`config.mk`:
```
export PLATFORM = asap7
export DESIGN_NAME = petra_link
export DESIGN_NICKNAME = d
export VERILOG_FILES = /design/src/rtl/petra_link.sv
export SDC_FILE = /design/constraint.sdc
export NUM_CORES = 1
export LEC_CHECK = 0
export BUFFER_PORTS_ARGS = -buffer_cell BUFx2_ASAP7_75t_R
export CELL_PAD_IN_SITES_DETAIL_PLACEMENT = 1
export CELL_PAD_IN_SITES_GLOBAL_PLACEMENT = 2
export CORE_UTILIZATION = 42
export CORNER = BC
export DETAILED_ROUTE_END_ITERATION = 16
export PLACE_DENSITY_LB_ADDON = 0.1
export SYNTH_ARGS = -nofsm -noshare
export SYNTH_HDL_FRONTEND = slang
export SYNTH_SLANG_ARGS = --single-unit
```
`constraint.sdc`:
```
# times in ps, capacitances in fF
create_clock -name clock -period 300 [get_ports clock]
set_clock_uncertainty 20 [all_clocks]
set_input_delay 60 -clock clock [delete_from_list [all_inputs] [get_ports clock]]
set_output_delay 60 -clock clock [all_outputs]
set_load 0.5 [all_outputs]
```
`src/rtl/petra_link.sv`:
```
// petra_link: LightIO shared-line serial transceiver with TX/RX FIFOs and arbiter request/grant.
// Optional feature: define PETRA_PARITY_EN to insert/check an even-parity bit before the stop bit.
//
// TX state | meaning                     RX state | meaning
// IDLE     | waiting for TX FIFO data    IDLE     | waiting for synchronised 0->1 edge
// REQ      | bus_request up, await grant START    | confirm start bit at midpoint
// START    | drive start bit (1)         DATA     | sample data bits, MSB first
// DATA     | drive data bits, MSB first  PAR      | sample parity bit (parity build)
// PAR      | drive parity (parity build) STOP     | sample stop bit, write RX FIFO
// STOP     | drive stop bit (0)
// DONE     | pop TX FIFO, pulse irq_tx

module petra_link #(
   parameter int MSG_WIDTH  = 8,
   parameter int FIFO_DEPTH = 4,
   parameter int BIT_TICKS  = 4
) (
   input  logic                 clock,
   input  logic                 reset,
   input  logic                 send_message,
   input  logic [MSG_WIDTH-1:0] data_in,
   input  logic                 read_message,
   output logic [MSG_WIDTH-1:0] data_out,
   output logic                 rx_valid,
   output logic                 tx_full,
   output logic                 rx_overflow,
   output logic                 irq_tx,
   output logic                 irq_rx,
   output logic                 bus_request,
   input  logic                 bus_grant,
   output logic                 signal_out,
   input  logic                 signal_in,
   output logic                 led
);

   localparam int PW = $clog2(FIFO_DEPTH);
   localparam int CW = PW + 1;
   localparam int TW = $clog2(BIT_TICKS);
   localparam int BW = (MSG_WIDTH > 1) ? $clog2(MSG_WIDTH) : 1;
   localparam logic [TW-1:0] TICK_LAST = TW'(BIT_TICKS - 1);
   localparam logic [TW-1:0] TICK_MID  = TW'(BIT_TICKS / 2);
   localparam logic [BW-1:0] BIT_TOP   = BW'(MSG_WIDTH - 1);
   localparam logic [CW-1:0] CNT_FULL  = CW'(FIFO_DEPTH);

   typedef enum logic [2:0] {TX_IDLE, TX_REQ, TX_START, TX_DATA, TX_PAR, TX_STOP, TX_DONE} tx_state_t;
   typedef enum logic [2:0] {RX_IDLE, RX_START, RX_DATA, RX_PAR, RX_STOP} rx_state_t;

   tx_state_t            tx_state;
   logic [TW-1:0]        tx_tick;
   logic [BW-1:0]        tx_bit;
   logic [MSG_WIDTH-1:0] tx_mem [FIFO_DEPTH];
   logic [PW-1:0]        tx_wr, tx_rd;
   logic [CW-1:0]        tx_count;
   logic                 tx_push, tx_pop;
   logic [MSG_WIDTH-1:0] tx_head;

   assign tx_full = (tx_count == CNT_FULL);
   assign tx_push = send_message && !tx_full;
   assign tx_pop  = (tx_state == TX_DONE);
   assign tx_head = tx_mem[tx_rd];

   always_ff @(posedge clock) begin
      if (tx_push) tx_mem[tx_wr] <= data_in;
   end

   always_ff @(posedge clock or posedge reset) begin
      if (reset) begin
         tx_wr    <= '0;
         tx_rd    <= '0;
         tx_count <= '0;
      end else begin
         if (tx_push) tx_wr <= tx_wr + PW'(1);
         if (tx_pop)  tx_rd <= tx_rd + PW'(1);
         if (tx_push && !tx_pop)      tx_count <= tx_count + CW'(1);
         else if (!tx_push && tx_pop) tx_count <= tx_count - CW'(1);
      end
   end

   always_ff @(posedge clock or posedge reset) begin
      if (reset) begin
         tx_state    <= TX_IDLE;
         tx_tick     <= '0;
         tx_bit      <= '0;
         bus_request <= 1'b0;
         signal_out  <= 1'b0;
         led         <= 1'b0;
         irq_tx      <= 1'b0;
      end else begin
         irq_tx <= 1'b0;
         case (tx_state)
            TX_IDLE: if (tx_count != '0) begin
               tx_state    <= TX_REQ;
               bus_request <= 1'b1;
            end
            TX_REQ: if (bus_grant) begin
               tx_state   <= TX_START;
               tx_tick    <= '0;
               signal_out <= 1'b1;
               led        <= 1'b1;
            end
            TX_START: if (tx_tick == TICK_LAST) begin
               tx_tick    <= '0;
               tx_bit     <= BIT_TOP;
               signal_out <= tx_head[MSG_WIDTH-1];
               tx_state   <= TX_DATA;
            end else tx_tick <= tx_tick + TW'(1);
            TX_DATA: if (tx_tick == TICK_LAST) begin
               tx_tick <= '0;
               if (tx_bit == '0) begin
`ifdef PETRA_PARITY_EN
                  tx_state   <= TX_PAR;
                  signal_out <= ^tx_head;
`else
                  tx_state   <= TX_STOP;
                  signal_out <= 1'b0;
`endif
               end else begin
                  tx_bit     <= tx_bit - BW'(1);
                  signal_out <= tx_head[tx_bit - BW'(1)];
               end
            end else tx_tick <= tx_tick + TW'(1);
            TX_PAR: if (tx_tick == TICK_LAST) begin
               tx_tick    <= '0;
               tx_state   <= TX_STOP;
               signal_out <= 1'b0;
            end else tx_tick <= tx_tick + TW'(1);
            TX_STOP: if (tx_tick == TICK_LAST) begin
               tx_tick     <= '0;
               tx_state    <= TX_DONE;
               led         <= 1'b0;
               bus_request <= 1'b0;
               irq_tx      <= 1'b1;
            end else tx_tick <= tx_tick + TW'(1);
            TX_DONE: tx_state <= TX_IDLE;
            default: tx_state <= TX_IDLE;
         endcase
      end
   end

   // Receiver: line is asynchronous, so only sync_2 (and its delayed copy) feed the FSM.
   logic sync_1, sync_2, sync_prev;
   always_ff @(posedge clock or posedge reset) begin
      if (reset) begin
         sync_1    <= 1'b0;
         sync_2    <= 1'b0;
         sync_prev <= 1'b0;
      end else begin
         sync_1    <= signal_in;
         sync_2    <= sync_1;
         sync_prev <= sync_2;
      end
   end

   rx_state_t            rx_state;
   logic [TW-1:0]        rx_tick;
   logic [BW-1:0]        rx_bit;
   logic [MSG_WIDTH-1:0] rx_shift;
   logic                 rx_par_ok;
   logic [MSG_WIDTH-1:0] rx_mem [FIFO_DEPTH];
   logic [PW-1:0]        rx_wr, rx_rd;
   logic [CW-1:0]        rx_count;
   logic                 rx_full, rx_push, rx_pop, rx_frame_ok;

`ifndef PETRA_PARITY_EN
   assign rx_par_ok = 1'b1;
`endif

   assign rx_full     = (rx_count == CNT_FULL);
   assign rx_frame_ok = (rx_state == RX_STOP) && (rx_tick == TICK_MID) && !sync_2 && rx_par_ok;
   assign rx_push     = rx_frame_ok && !rx_full;
   assign rx_pop      = read_message && rx_valid;
   assign rx_valid    = (rx_count != '0);
   assign data_out    = rx_valid ? rx_mem[rx_rd] : '0;

   always_ff @(posedge clock) begin
      if (rx_push) rx_mem[rx_wr] <= rx_shift;
   end

   always_ff @(posedge clock or posedge reset) begin
      if (reset) begin
         rx_wr    <= '0;
         rx_rd    <= '0;
         rx_count <= '0;
      end else begin
         if (rx_push) rx_wr <= rx_wr + PW'(1);
         if (rx_pop)  rx_rd <= rx_rd + PW'(1);
         if (rx_push && !rx_pop)      rx_count <= rx_count + CW'(1);
         else if (!rx_push && rx_pop) rx_count <= rx_count - CW'(1);
      end
   end

   always_ff @(posedge clock or posedge reset) begin
      if (reset) begin
         rx_state    <= RX_IDLE;
         rx_tick     <= '0;
         rx_bit      <= '0;
         rx_shift    <= '0;
         rx_overflow <= 1'b0;
         irq_rx      <= 1'b0;
`ifdef PETRA_PARITY_EN
         rx_par_ok   <= 1'b1;
`endif
      end else begin
         irq_rx <= 1'b0;
         case (rx_state)
            // The edge cycle is tick 0 of the start bit.
            RX_IDLE: if (sync_2 && !sync_prev) begin
               rx_state <= RX_START;
               rx_tick  <= TW'(1);
            end
            RX_START: if (rx_tick == TICK_MID && !sync_2) begin
               rx_state <= RX_IDLE;
               rx_tick  <= '0;
            end else if (rx_tick == TICK_LAST) begin
               rx_tick  <= '0;
               rx_bit   <= BIT_TOP;
               rx_state <= RX_DATA;
            end else rx_tick <= rx_tick + TW'(1);
            RX_DATA: begin
               if (rx_tick == TICK_MID) rx_shift <= {rx_shift[MSG_WIDTH-2:0], sync_2};
               if (rx_tick == TICK_LAST) begin
                  rx_tick <= '0;
                  if (rx_bit == '0) begin
`ifdef PETRA_PARITY_EN
                     rx_state <= RX_PAR;
`else
                     rx_state <= RX_STOP;
`endif
                  end else rx_bit <= rx_bit - BW'(1);
               end else rx_tick <= rx_tick + TW'(1);
            end
            RX_PAR: begin
`ifdef PETRA_PARITY_EN
               if (rx_tick == TICK_MID) rx_par_ok <= (sync_2 == ^rx_shift);
`endif
               if (rx_tick == TICK_LAST) begin
                  rx_tick  <= '0;
                  rx_state <= RX_STOP;
               end else rx_tick <= rx_tick + TW'(1);
            end
            RX_STOP: if (rx_tick == TICK_MID) begin
               rx_state <= RX_IDLE;
               rx_tick  <= '0;
               if (rx_frame_ok) begin
                  if (rx_full) rx_overflow <= 1'b1;
                  else         irq_rx      <= 1'b1;
               end
            end else rx_tick <= rx_tick + TW'(1);
            default: rx_state <= RX_IDLE;
         endcase
      end
   end

endmodule
```
* Word-level counts from Yosys, hierarchy flattened
Memory sizes are Yosys's and may differ from the RTL's.
Cells that the tools add are included.
** Storage, ports and cells
- Register bits :: 47
- Memory bits (writable) :: 64
- Bits of input ports :: 14
- Memories :: 2
** Memory list
- rx_mem :: words 4, bits a word 8, read ports 1, clocked after memory_dff 0, write ports 1, line 159 : logic [MSG_WIDTH-1:0] rx_mem [FIFO_DEPTH];
- tx_mem :: words 4, bits a word 8, read ports 1, clocked after memory_dff 0, write ports 1, line 51 : logic [MSG_WIDTH-1:0] tx_mem [FIFO_DEPTH];
** Cells by class
- Add/sub/neg operators :: 12
- $lt $le $gt $ge :: 1
- Equality and inequality tests :: 32
- Muxes and demuxes :: 59
- Reductions and logical operators :: 47
** Operators with widths (number)
- $mux W3 :: 25
- $ne A2 B2 Y1 const B :: 15
- $eq A3 B3 Y1 const B :: 6
- $pmux W3 S6 :: 1
- $mux W1 :: 17
- $pmux W3 S5 :: 1
- $reduce_bool A2 Y1 :: 7
- $add A2 B1 Y2 const B :: 6
- $eq A3 B2 Y1 const B :: 4
- $logic_not A3 Y1 :: 4
- $mux W2 :: 6
- $pmux W3 S2 :: 2
- $sub A3 B1 Y3 const B :: 4
- $logic_and A1 B1 Y1 :: 11
- $reduce_and A5 Y1 :: 2
- $logic_not A1 Y1 :: 8
- $mux W8 :: 1
- $pmux W2 S4 :: 1
- $reduce_and A4 Y1 :: 2
- $reduce_bool A4 Y1 :: 2
- $reduce_and A7 Y1 :: 1
- $add A3 B1 Y3 const B :: 2
- $eq A2 B2 Y1 const B :: 3
- $eq A3 B1 Y1 const B :: 2
- 13 further kinds :: 18

* Logic depth before layout (Yosys ltp)
- Depth in word-level cells :: 8
- Gate-level depth with buffers :: 9
- Gate-level depth less buffers :: 7

* Least setup slack after synthesis
No wires, ideal clock.
- Path type :: reg2reg
- Start :: register rx_state[0]
- End :: memory rx_mem[1][1]
- Data arrival time :: 198.4 ps
- Required time :: 265.0 ps
- Path slack :: 66.6 ps
- Stages on the path, launching flop included :: 7
- Buffers on the path :: 1
- Cell sequence :: DFFASRHQNx1 NAND2x2 OR4x1 OR3x1 NOR2x2 BUFx3 OA21x2
** On the way
- Longest elaborated chain between the ends :: 6
** Ends and longest elaborated chain
- from (decl) :: line 154 : rx_state_t rx_state;
- from (signal assigned) :: line 194 : rx_state <= RX_IDLE;
- from (signal assigned) :: line 208 : rx_state <= RX_START;
- from (signal assigned) :: line 212 : rx_state <= RX_IDLE;
- $eq A3 B3 Y1 :: line 169 : assign rx_frame_ok = (rx_state == RX_STOP) && (rx_tick == TICK_MID) && !sync_2 && rx_par_ok;
- $logic_and A1 B1 Y1 (2 in series) :: line 169
- $logic_and A1 B1 Y1 :: line 170 : assign rx_push = rx_frame_ok && !rx_full;
- $mux W1 :: line 176 : if (rx_push) rx_mem[rx_wr] <= rx_shift;
- $mux W1 (implied by the code) :: line 176
- to (decl) :: line 159
Every way passes these cells.

* Final worst setup path
- Start :: register rx_rd[0]
- End :: output data_out[0]
** On the way
- Longest elaborated chain between the ends :: 2
** Ends and longest elaborated chain
- from (decl) :: line 160 : logic [PW-1:0] rx_wr, rx_rd;
- from (signal assigned) :: line 186 : if (rx_pop) rx_rd <= rx_rd + PW'(1);
- $mem_v2 Z4 W8
- $mux W8 :: line 173 : assign data_out = rx_valid ? rx_mem[rx_rd] : '0;
- to (decl) :: line 23 : output logic [MSG_WIDTH-1:0] data_out,
Every way passes these cells.

==> flow_metrics.tcl <==
set metrics [dict create \
    status "finished, final reports clean" \
    synth_area_leader_cell "DFFHQNx1" \
    viasPerCell 6.66 \
    cts_buffers 9 \
    slew_headroom_pct 65.4 \
    port_buffers 29 \
    grt_pass1_vias 5069 \
    wl_per_cell_um 1.91 \
    layout_common_cells "DFFHQNx1, INVx1, NAND2x1, AO21x1" \
    clk_pin_slew_worst_paths_ps 25 \
    cp.arrival_ps 210 \
    ir_drop_mv 5.28 \
    grtUsageTotal_pct 7.45 \
    synth_area_per_cell_um2 0.136 \
    cts_tree "done" \
    crit_path_end_kind "output pin" \
    final_util_pct 46.5 \
    antenna_left 0 \
    num_vias 5136 \
    finalSetupTns_ps 0 \
    synthArstFlopShare_pct 42.3 \
    rsz0062_at_grt "no" \
    synth.area.top_cells "DFFHQNx1, DFFASRHQNx1, NAND2x1" \
    dp_hpwl_um 1080 \
    floorplan.initialDensity_pct 42.4 \
    drv_cap 0 \
    grt_max_degree 48 \
    synth_flop_cell "DFFHQNx1" \
    final_common_cell "DFFHQNx1" \
    critical_path_required_ps 220 \
    register_area_um2 36.5 \
    finalSetupViolCount 0 \
    period_needed_ps 290 \
    io_pins 30 \
    dieArea_um2 251 \
    yosysSeqAreaShare_pct 45.2 \
    n_antenna_cell 0 \
    rows 51 \
    dieHeight_um 15.9 \
    finalCritPeriodShare_pct 96.5 \
    cp_max_fo 34 \
    path_class "reg2out" \
    synth_top_area_share_pct 23.1 \
    core-area_um2 190 \
    worstHoldStart "data_in[2]" \
    drive_gt1_share_pct 28.4 \
    drt_iter0_drc 148 \
    r2r-start "tx_count[0]" \
    endpoint "data_out[0]" \
    final_hold_viol_count 0 \
    synth_cells 595 \
    gp_congestion 0.535 \
    synth-seq-cells 111 \
    remaining_drc_errors 0 \
    drv_slew 0 \
    p_leak_nw 50.9 \
    reg2reg_slack_ps 49 \
    clockBufferDepth 2 \
    post-cts-setup-buffers 0 \
    syn-cell-area_um2 80.7 \
    dr.pass1.iters 3 \
    rr_worst_depth 6 \
    clock_latency_ps 52 \
    yosysWarnings 1 \
    wirelength_um 1470 \
    cp-start-kind "register" \
    min_path_type "in2reg" \
    grt_first_pass_wirelength_um 2420 \
    synthDistinctLibCells 34 \
    cts.sinks 111 \
    globalRouteOverflowTotal 0 \
    fmax_mhz 3450 \
    crit_start "rx_rd[0]" \
    power.density_nw_per_um2 28200 \
    htree_levels 3 \
    multi_input_area_um2 38.7 \
    nets 678 \
    worst_slew_pin_slew_ps 111 \
    fillers 1236 \
    syn_to_final_growth_pct 9.74 \
    worstReg2RegEnd "tx_mem[2][4]" \
    cts-root-buf "BUFx4" \
    die_x_um 15.9 \
]
[synthesized netlist by cell type (14+ instances only)]
cell         count
DFFHQNx1        64
INVx1           63
NAND2x1         57
AO21x1          51
DFFASRHQNx1     47
NOR2x1          42
AOI21x1         37
OA21x2          35
AND2x2          32
OA211x2         29
AND3x1          28
BUFx2           19
XNOR2x2         15
OR3x1           14
[final cells by class]
cell class / instances / share of cell area [%]
clock inverters: 3 / 0.280
inverters: 65 / 3.24
multi-input cells: 386 / 43.7
clock buffers: 13 / 2.08
well taps: 102 / 3.36
tie cells: 47 / 2.32
flip-flops and latches: 111 / 41.2
repair buffers: 44 / 3.84
[metrics by stage]
stage	total power [mW]	worst slack [ps]	std cells	instance area, µm²	hold slack [ps]
2_1_floorplan	2.01	66.6	641	82.7	10.8
3_3_place_gp	2.16	48.8	752	86.2	10.9
3_5_place_dp	2.17	46.2	752	86.2	11.2
4_1_cts	2.52	10.3	770	88.4	1.25
5_1_grt	2.59	1.13	771	88.5	0.993
6_report	2.50	10.4	771	88.5	3.82
[layer usage]
| metal | vias to the layer above | global-route usage [%] | wire [µm] |
|---|---|---|---|
| M2 | 2906 | 16.1 | 593 |
| M7 | - | 0 | 0 |
| M3 | 137 | 16.3 | 778 |
| M4 | 30 | 1.76 | 67 |
| M1 | 2063 | - | - |
| M6 | 0 | 0 | 0 |
| M5 | 0 | 1.90 | 33 |
[where the power goes]
part,switching (mW),internal [mW]
Combinational,0.520,0.602
Sequential,0.198,0.823
Clock,0.190,0.165
[worst min-delay path by stage]
stage	endpoint	slack, ps	cells past startpoint
floorplan	sync_2	11	1
global placement	sync_2	11	1
detailed placement	sync_2	11	1
CTS	tx_mem[2][1]	1	2
global route	tx_mem[2][0]	1	2
finish	tx_mem[3][2]	4	2
[cell families after synthesis]
group                     after synthesis  share of synthesized area, %
DFF                                   111                          45.2
and+or+nand+nor                       199                          22.1
xor gates and xnor gates               17                          3.38
buffers and inverters                  97                          6.80
AOI/OAI and AO/OA                     170                          22.4
other                                   1                        0.0542
[flip-flops by register name, indices dropped and copies added, names as in the netlist, 2 cells and up]
register  flops
rx_mem       32
tx_mem       32
rx_shift      8
rx_bit        3
rx_count      3
rx_state      3
tx_bit        3
tx_count      3
tx_state      3
rx_rd         2
rx_tick       2
rx_wr         2
tx_rd         2
tx_tick       2
tx_wr         2
[critical path, cell delays in order, from the launching register on]
cell and delay, ps:
DFFASRHQNx1 42, BUFx4 39, NAND2x1 19, OA211x2 22
OA21x2 17, BUFx2 13
[what timing repair did]
item,in CTS,in global routing
hold endpoints to repair,1,3
endpoints found under the setup margin,0,1
gates resized for setup,0,1
hold buffers,2,1
(Power assumes the default switching activity.)
